File: config.mk
export PLATFORM = ihp-sg13g2
export DESIGN_NAME = tt_sweep_controller
export DESIGN_NICKNAME = d
export VERILOG_FILES = /design/src/rtl/tt_sweep_pkg.sv /design/src/rtl/tt_settle_timer.sv /design/src/rtl/tt_sweep_controller.sv
export SDC_FILE = /design/constraint.sdc
export NUM_CORES = 1
export LEC_CHECK = 0
export ABC_AREA = 1
export BUFFER_PORTS_ARGS = -buffer_cell sg13g2_buf_2
export CORE_MARGIN = 20
export CORE_UTILIZATION = 59
export DETAILED_ROUTE_END_ITERATION = 6
export PLACE_DENSITY = 0.93
export SLEW_MARGIN = 20
export SYNTH_ARGS = -nofsm -noshare
export SYNTH_HDL_FRONTEND = slang
export SYNTH_SLANG_ARGS = --single-unit
File: constraint.sdc
create_clock -name clk -period 1.5 [get_ports clk]
set_input_delay 0.15 -clock clk [delete_from_list [all_inputs] [get_ports clk]]
set_output_delay 0.15 -clock clk [all_outputs]
set_load 0.01 [all_outputs]
File: src/rtl/tt_sweep_pkg.sv
// tt_sweep_pkg: shared types and widths for the truth-table sweep controller
package tt_sweep_pkg;
    localparam int N_IN  = 3;
    localparam int TT_W  = 2 ** N_IN;
    localparam int IDX_W = N_IN;
    localparam int CNT_W = 8;
    typedef enum logic [1:0] {IDLE, SETTLE, SAMPLE, DONE} state_t;
endpackage

File: src/rtl/tt_settle_timer.sv
// tt_settle_timer: counts settle cycles and flags the last one
module tt_settle_timer
    import tt_sweep_pkg::*;
#(
    parameter int SETTLE_CYCLES = 4
) (
    input  logic clk,
    input  logic rst,
    input  logic clear,
    input  logic en,
    output logic tc
);
    logic [CNT_W-1:0] cnt;
    // clear has priority so every vector starts its settle window from zero
    always_ff @(posedge clk or posedge rst)
        if (rst) cnt <= '0;
        else cnt <= clear ? '0 : en ? cnt + CNT_W'(1) : cnt;
    assign tc = cnt == CNT_W'(SETTLE_CYCLES - 1);
endmodule

File: src/rtl/tt_sweep_controller.sv
// tt_sweep_controller: walks all input vectors of a 3-input gate and checks its truth table
module tt_sweep_controller
    import tt_sweep_pkg::*;
#(
    parameter int SETTLE_CYCLES = 4
) (
    input  logic             clk,
    input  logic             rst,
    input  logic             start,
    input  logic             abort,
    input  logic [TT_W-1:0]  expected_tt,
    input  logic             dut_out,
    output logic [IDX_W-1:0] dut_in,
    output logic             busy,
    output logic             done,
    output logic             pass,
    output logic [TT_W-1:0]  captured_tt,
    output logic [TT_W-1:0]  mismatch
);
    state_t           state;
    logic [IDX_W-1:0] idx;
    logic [TT_W-1:0]  exp_q;
    logic             tc;

    tt_settle_timer #(.SETTLE_CYCLES(SETTLE_CYCLES)) u_timer (
        .clk  (clk),
        .rst  (rst),
        .clear(state != SETTLE),
        .en   (state == SETTLE),
        .tc   (tc)
    );

    // the index register is the vector driven to the circuit, so dut_in only moves when idx does
    assign dut_in = idx;

    // sweep sequencer: capture one bit per vector, then publish the comparison in DONE
    always_ff @(posedge clk or posedge rst)
        if (rst) begin
            state       <= IDLE;
            idx         <= '0;
            exp_q       <= '0;
            busy        <= 1'b0;
            done        <= 1'b0;
            pass        <= 1'b0;
            captured_tt <= '0;
            mismatch    <= '0;
        end else begin
            done <= 1'b0;
            if (abort && state != IDLE) begin
                state    <= IDLE;
                busy     <= 1'b0;
                pass     <= 1'b0;
                mismatch <= '0;
            end else
                case (state)
                    IDLE:
                        if (start && !abort) begin
                            exp_q       <= expected_tt;
                            captured_tt <= '0;
                            mismatch    <= '0;
                            pass        <= 1'b0;
                            idx         <= '0;
                            busy        <= 1'b1;
                            state       <= SETTLE;
                        end
                    SETTLE:
                        if (tc) state <= SAMPLE;
                    SAMPLE: begin
                        // ~idx is 7-idx: the table is stored MSB-first
                        captured_tt[~idx] <= dut_out;
                        if (idx == IDX_W'(TT_W - 1)) state <= DONE;
                        else begin
                            idx   <= idx + IDX_W'(1);
                            state <= SETTLE;
                        end
                    end
                    DONE: begin
                        done     <= 1'b1;
                        busy     <= 1'b0;
                        pass     <= captured_tt == exp_q;
                        mismatch <= captured_tt ^ exp_q;
                        state    <= IDLE;
                    end
                endcase
        end
endmodule

==> metrics.yaml, run 1 <==
slew_headroom: 0.9009
wl_per_cell_um: 22.88
crit_path_frequent_cell: "o21ai_1"
cpLargestDelayFamily: "simple AND/OR/NAND/NOR gates"
die-width_um: 115.9
antenna_left: 0
p_per_area_mw_per_mm2: 695.4
wl_metal4_um: 154
grt_max_degree: 9
dr.pass1.iters: 4
cts.path.max_buffers: 2
seqCellArea_sq_mm: 0.001960
cts_resized: 0
whs_path_depth: 2
wl_metal2_um: 3104
max_stage_delay_ns: 0.23
rsz0062_at_grt: "false"
leakage_nw: 121.8
hold_class: "in -> reg"
fin_nets: 261
insertion_delay_ns: 0.22
worstSetupEndpointType: "flip-flop"
worstMarginPinSlew_ns: 0.2484
clk_pin_slew_worst_paths_ns: 0.04
crit_required_ns: 1.59
synth_area_per_cell_sq_um: 17.18
ios: 35
rr_worst_depth: 6
vias: 1437
viasPerCell: 5.841
peakVddDrop_mv: 4.966
io_buffers: 34
hold_violations: 0
setup_ws_ns: 0.2345
drv_fanout: 0
dp_worst_setup_slack_ns: 0.2698
routabilityCongestion: 0.5023
coreArea_sq_mm: 0.005412
synth_seq_area_share: 0.5760
h-tree-depth: 3
path_buf_inv: 1
cts_hold_buf: 0
finalCriticalPeriod_ns: 1.266
setup_viol: 0
cts_tree: "built"
ys_types: 26
drive_gt1_frac: 0.2073
cp-start-kind: "flip-flop"
cp_max_fo: 8
max_cap_violations: 0
cp.arrival_ns: 1.35
diodes: 0
syn_inst: 198
n_tap_cell: 0
post-cts-setup-buffers: 0
cp_cell_sequence: "nor2_2, nand3_1, o21ai_1, buf_1, nand2_1, o21ai_1"
core.rowCount: 19
root_buffer: "buf_4"
multiInputGateArea_sq_mm: 0.001228
initial_core_util: 0.6286
numCtsBuffers: 9
syn-num-nets: 211
netlist_area_sq_mm: 0.003402
worstSetupPathDepth: 6
fillers: 242
wirelength_um: 5629
drc: 0
fp.dieH_um: 115.9
hpwl_um: 4562
grt_pass1_wl_um: 9122
track_usage: 0.06077
yosysWarnings: 1
synth_area_leaders: "dfrbpq_1, nand2_1, mux2_1"
crit_type: "reg -> reg"
slowest_stage: "dfrbpq_1"
antenna_found_initial: 0
wl_metal3_um: 2370
synth_top_area_share: 0.5760
clock-sinks: 40
drtIter0Drc: 88
drv_slew: 0
ys_ff_latch: 40
tns_ns: 0
grt_pass1_vias: 1484
status: "complete, no violations"
top_layer: "Metal4"
clock.fmax_mhz: 790.2
synth_top_area_cell: "dfrbpq_1"
fin_crit_sh: 0.8437
grt.overflow.total: 0
clock_skew_ns: 0.005632
die-area_sq_mm: 0.01344
syn_to_final_growth_pct: 12.80
## worst paths after layout
kind                            slack (ns)        endpoint           start
worst max-delay path                  0.23  captured_tt[6]        state[1]
worst min-delay path                  0.13        exp_q[4]  expected_tt[4]
worst max register to register        0.23  captured_tt[6]        state[1]
worst min register to register        0.29  u_timer.cnt[0]  u_timer.cnt[0]
max in group asynchronous             0.78        exp_q[7]             rst
min in group asynchronous             0.27            done             rst
## placed cells by master, fill, tap and decap left out, types with 4 or more instances in the layout
master | netlist | layout
a21oi_1 | 6 | 6
a22oi_1 | 4 | 4
buf_1 | 0 | 8
buf_2 | 1 | 35
buf_4 | 1 | 9
dfrbpq_1 | 40 | 40
inv_1 | 25 | 25
mux2_1 | 8 | 8
nand2_1 | 29 | 29
nand3_1 | 9 | 9
nor2_1 | 18 | 18
nor2b_1 | 6 | 6
nor3_1 | 11 | 11
o21ai_1 | 16 | 16
xor2_1 | 6 | 6
## routing by layer
layer	vias to the layer above	track usage
Metal1	771	-
Metal3	33	0.09203
Metal2	633	0.1597
Metal4	0	0
Metal5	-	0
## kinds of logic (layout without fill, tap and decap cells)
logic type | Yosys count | count (layout) | synth area share
and+or+nand+nor | 85 | 85 | 0.2091
AOI/OAI and AO/OA | 27 | 27 | 0.07516
muxes | 8 | 8 | 0.04267
xor gates and xnor gates | 8 | 8 | 0.03413
buffers and inverters | 30 | 78 | 0.06294
DFF | 40 | 40 | 0.5760
## cell usage after synthesis
cell and instances:
nand2_2 2, mux2_1 8, o21ai_1 16, buf_8 2
buf_4 1, xnor2_1 2, dfrbpq_1 40, or2_1 1
nor3_1 11, nor2b_1 6, nand3_1 9, a22oi_1 4
and2_1 1, nand2_1 29, nand4_1 1, a21oi_1 6
xor2_1 6, nor2_1 18, nor2_2 2, nor3_2 2
inv_2 1, nor4_1 1, a21o_1 1, nand2b_1 2
buf_2 1, inv_1 25
## metrics by stage
step	power, mW	hold WS (ns)	std cells	area, sq um	utilization
2_1_floorplan	2.127	0.2379	198	3402	-
6_report	2.669	0.1257	246	3837	0.7090
3_3_place_gp	2.225	0.2731	237	3707	0.6849
4_1_cts	2.682	0.1171	246	3837	0.7090
3_5_place_dp	2.251	0.2719	237	3707	0.6849
5_1_grt	2.794	0.1001	246	3837	0.7090
## cell type report
type,instances,share of cell area
Sequential cell,40,0.5106
Clock buffer,9,0.03404
Inverter,26,0.03735
Timing Repair Buffer,43,0.09787
Multi-Input combinational cell,128,0.3201
## state kept, by name, summed over array words and instances (netlist names)
name	flops
state	2
captured_tt	8
dut_in	3
busy	1
pass	1
done	1
exp_q	8
mismatch	8
u_timer.cnt	8
## where the power goes
part | switching [mW] | internal (mW)
Combinational | 0.242 | 0.195
Sequential | 0.0901 | 1.70
Clock | 0.216 | 0.220
Total | 0.548 | 2.12
Power figures use the tool's default switching activity.
==> run 2, diff against run 1 <==
Settings changed: CORE_UTILIZATION 59 to 50, PLACE_DENSITY 0.93 to 0.84.
Clock period 1.5 ns to 1.16 ns, I/O delays scaled along.
==> metrics.yaml, run 2 (synthesized netlist as in run 1, its figures left out) <==
path_buf_inv: 3
layout_common_cells: "dfrbpq_1, buf_2, nand2_1, inv_1, nor2_1"
h-tree-depth: 3
initial_core_util: 0.5221
cp.arrival_ns: 1.11
worstMarginPinSlew_ns: 0.2084
post-cts-setup-buffers: 0
fin_crit_sh: 0.8782
clock.fmax_mhz: 981.7
wl_metal2_um: 3277
leakage_nw: 180.7
cp_max_fo: 5
core.rowCount: 21
hold_violations: 0
setup_ws_ns: 0.1413
wirelength_um: 5619
n_tap_cell: 0
setup_viol: 0
clock_skew_ns: 0.004123
fillers: 363
diodes: 0
tns_ns: 0
slew_headroom: 0.9169
dp_worst_setup_slack_ns: 0.1185
grt_pass1_vias: 1496
dr.pass1.iters: 4
coreArea_sq_mm: 0.006516
drv_fanout: 0
cp-start-kind: "flip-flop"
max_cap_violations: 0
routabilityCongestion: 0.4930
hold_class: "in -> reg"
die-width_um: 122.5
root_buffer: "buf_4"
fp.dieH_um: 122.5
drive_gt1_frac: 0.2200
drc: 0
fin_nets: 265
hold_ws_ns: 0.08381
viasPerCell: 5.572
antenna_left: 0
crit_type: "reg -> reg"
grt.overflow.total: 0
finalCriticalPeriod_ns: 1.019
drtIter0Drc: 50
worstSetupEndpointType: "flip-flop"
cts_hold_buf: 0
clock-sinks: 40
rsz0062_at_grt: "false"
max_stage_delay_ns: 0.20
wl_per_cell_um: 22.48
wl_metal4_um: 67
status: "complete, no violations"
cp_cell_sequence: "inv_1, nand2_2, inv_2, nand2_1, inv_1, nand2_1, o21ai_1"
grt_max_degree: 9
hpwl_um: 4521
cts.path.max_buffers: 2
cts_resized: 0
cpLargestDelayFamily: "simple AND/OR/NAND/NOR gates"
ios: 35
layout_commonest_cell: "dfrbpq_1"
syn_to_final_growth_pct: 13.87
grt_pass1_wl_um: 9252
peakVddDrop_mv: 4.399
antenna_found_initial: 0
wl_metal3_um: 2273
dp.cells: 241
stdcell_count: 250
insertion_delay_ns: 0.22
io_buffers: 34
p_per_area_mw_per_mm2: 891.1
top_layer: "Metal5"
clk_pin_slew_worst_paths_ns: 0.04
numCtsBuffers: 9
die-area_sq_mm: 0.01500
slowest_stage: "dfrbpq_1"
cts_tree: "built"
crit_required_ns: 1.25
vias: 1393
drv_slew: 0
track_usage: 0.05471
==> run 2: cell count changes in the layout (fill, tap and decap cells not counted), sizes merged <==
| cell | change |
|---|---|
| buf | +4 |
==> run 2: final cells by class <==
class	count	area, sq um	area share
timing repair buffer	47	411.9	0.1063
clock buffer	9	130.6	0.03372
inverter	26	143.3	0.03700
sequential	40	1960	0.5059
multi-input combinational	128	1228	0.3171
==> run 2: final timing paths <==
| kind | from | end | slack [ns] | cells after the start |
|---|---|---|---|---|
| worst min-delay path | expected_tt[4] | exp_q[4] | 0.08 | 2 |
| worst max-delay path | state[0] | captured_tt[7] | 0.14 | 7 |
| max in group asynchronous | rst | exp_q[2] | 0.58 | 4 |
| worst max register to register | state[0] | captured_tt[7] | 0.14 | 7 |
| min in group asynchronous | rst | exp_q[0] | 0.22 | 2 |
| worst min register to register | u_timer.cnt[0] | u_timer.cnt[0] | 0.29 | 1 |
==> run 2: per-layer routing <==
layer | up-vias | track usage
Metal5 | - | 0
Metal3 | 13 | 0.08082
Metal1 | 783 | -
Metal4 | 2 | 0
Metal2 | 595 | 0.1466
==> run 2: stage by stage <==
step,instance area [sq um],power (mW),utilization
finish,3874,3.452,0.5945
global route,3874,3.604,0.5945
CTS,3872,3.479,0.5943
detailed placement,3741,2.922,0.5742
global placement,3741,2.894,0.5742
floorplan,3402,2.751,-
==> run 2: power breakdown <==
group	switching (mW)	total [mW]	internal [mW]
registers	0.112	2.32	2.20
clock network	0.279	0.563	0.284
logic	0.312	0.572	0.260
==> run 3, diff against run 2 <==
Settings changed: ABC_AREA 1 to unset, CTS_BUF_LIST set to sg13g2_buf_16, SKIP_CTS_REPAIR_TIMING set to 1.
==> metrics.yaml, run 3 <==
h-tree-depth: 3
status: "complete, no violations"
wl_metal3_um: 2425
setup_viol: 0
hold_class: "in -> reg"
die-area_sq_mm: 0.01500
synth_top_area_cell: "dfrbpq_1"
max_cap_violations: 0
drc: 0
final_core_util: 0.6422
startpoint: "state[0]"
peakVddDrop_mv: 6.022
track_usage: 0.05511
antenna_found_initial: 0
hpwl_um: 4197
wl_metal4_um: 110
syn_inst: 175
top_layer: "Metal4"
hold_violations: 0
cp.arrival_ns: 1.03
drtIter0Drc: 91
fp.dieH_um: 122.5
clock_skew_ns: 0.003305
clock-sinks: 40
ys_types: 29
synth_seq_area_share: 0.5763
vias: 1349
grt.overflow.total: 0
reg2reg_from: "state[0]"
numCtsBuffers: 9
cpLargestDelayFamily: "compound AO/OA/AOI/OAI gates"
synth_top_area_share: 0.5763
power.total_mw: 3.792
ios: 35
fin_nets: 242
synth_commonest_cells: "dfrbpq_1, nand2_1, mux2_1, o21ai_1, nor2_1"
die-width_um: 122.5
routabilityCongestion: 0.5113
slowest_stage: "dfrbpq_1"
drv_fanout: 0
cp_max_fo: 8
syn_to_final_growth_pct: 23.05
crit_required_ns: 1.18
synth_area_leaders: "dfrbpq_1, mux2_1, xnor2_1"
ys_ff_latch: 40
worstSetupEndpointType: "flip-flop"
synth_flop_cell: "dfrbpq_1"
cp_cell_sequence: "nor2_2, a221oi_1, buf_2, nand2_1, o21ai_1"
drv_slew: 0
tns_ns: 0
grt_max_degree: 9
cp-start-kind: "flip-flop"
max_stage_delay_ns: 0.25
fin_crit_sh: 0.8745
p_per_area_mw_per_mm2: 906.4
core.rowCount: 21
insertion_delay_ns: 0.16
cts.path.max_buffers: 2
hp-start: "expected_tt[6]"
layout_common_cells: "dfrbpq_1, buf_2, nand2_1, o21ai_1, mux2_1"
crit_type: "reg -> reg"
dr.pass1.iters: 4
wl_per_cell_um: 25.19
rsz0062_at_grt: "false"
slew_headroom: 0.9156
path_buf_inv: 1
n_tap_cell: 0
clock.fmax_mhz: 985.8
cts_tree: "built"
yosysWarnings: 1
clk_pin_slew_worst_paths_ns: 0.02
yosysMostFrequentCell: "dfrbpq_1"
leakage_nw: 177.7
synth_area_per_cell_sq_um: 19.43
viasPerCell: 5.943
antenna_left: 0
diodes: 0
fillers: 311
io_buffers: 34
initial_core_util: 0.5219
drive_gt1_frac: 0.2291
layout_commonest_cell: "dfrbpq_1"
wl_metal2_um: 3183
netlist_area_sq_mm: 0.003400
grt_pass1_wl_um: 9100
wirelength_um: 5719
syn-num-nets: 188
hold_ws_ns: 0.1474
finalCriticalPeriod_ns: 1.014
worstMarginPinSlew_ns: 0.2116
coreArea_sq_mm: 0.006516
grt_pass1_vias: 1403
root_buffer: "buf_16"
-- run 3: cell types whose count changed after synthesis, sizes merged, moves of 7 or more --
cell / delta
xnor2: +8
inv: -19
nor3: -11
mux2: +7
nor2: -8
and2: +7
nand2: -12
-- run 3: routing by layer --
| layer | vias up | global-route usage |
|---|---|---|
| Metal1 | 738 | - |
| Metal4 | 0 | 0 |
| Metal2 | 591 | 0.1491 |
| Metal3 | 20 | 0.08036 |
| Metal5 | - | 0 |
-- run 3: cell type report --
class,instances,area [sq um],area share
inverter,7,38.10,0.009107
multi-input combinational,121,1328,0.3174
sequential,40,1960,0.4683
clock buffer,9,408.2,0.09757
timing repair buffer,50,450.0,0.1075
-- run 3: worst register-to-register path, stage delays in order (launching register included) --
cell and delay [ns]:
dfrbpq_1 0.25, nor2_2 0.09, a221oi_1 0.22, buf_2 0.19, nand2_1 0.08, o21ai_1 0.05
-- run 3: kinds of logic after synthesis --
family          count (synthesis)  synth area share
simple gates                   68            0.1798
flops                          40            0.5763
compound gates                 23           0.06669
xor+xnor                       15           0.06403
mux                            15           0.08004
buf+inv                        14           0.03308
-- run 3: worst paths after layout --
check / endpoint / depth (start not counted) / slack, ns
max: mismatch[6] / 5 / 0.15
min: exp_q[6] / 2 / 0.15
max reg2reg: mismatch[6] / 5 / 0.15
min reg2reg: mismatch[0] / 2 / 0.29
max in group asynchronous: state[1] / 4 / 0.59
min in group asynchronous: mismatch[0] / 2 / 0.28
-- run 3: power breakdown --
part	internal [mW]	switching, mW
Clock	1.12	0.424
Combinational	0.113	0.108
Sequential	1.98	0.0443
Total	3.22	0.576
-- run 3: through the flow --
stage                     instances  cell area (sq um)  setup WS, ns
after floorplan                 175               3400        0.1397
after global placement          218               3774        0.1609
after detailed placement        218               3774        0.1231
after CTS                       227               4182       0.09135
after global routing            227               4184       0.05397
final                           227               4184        0.1456
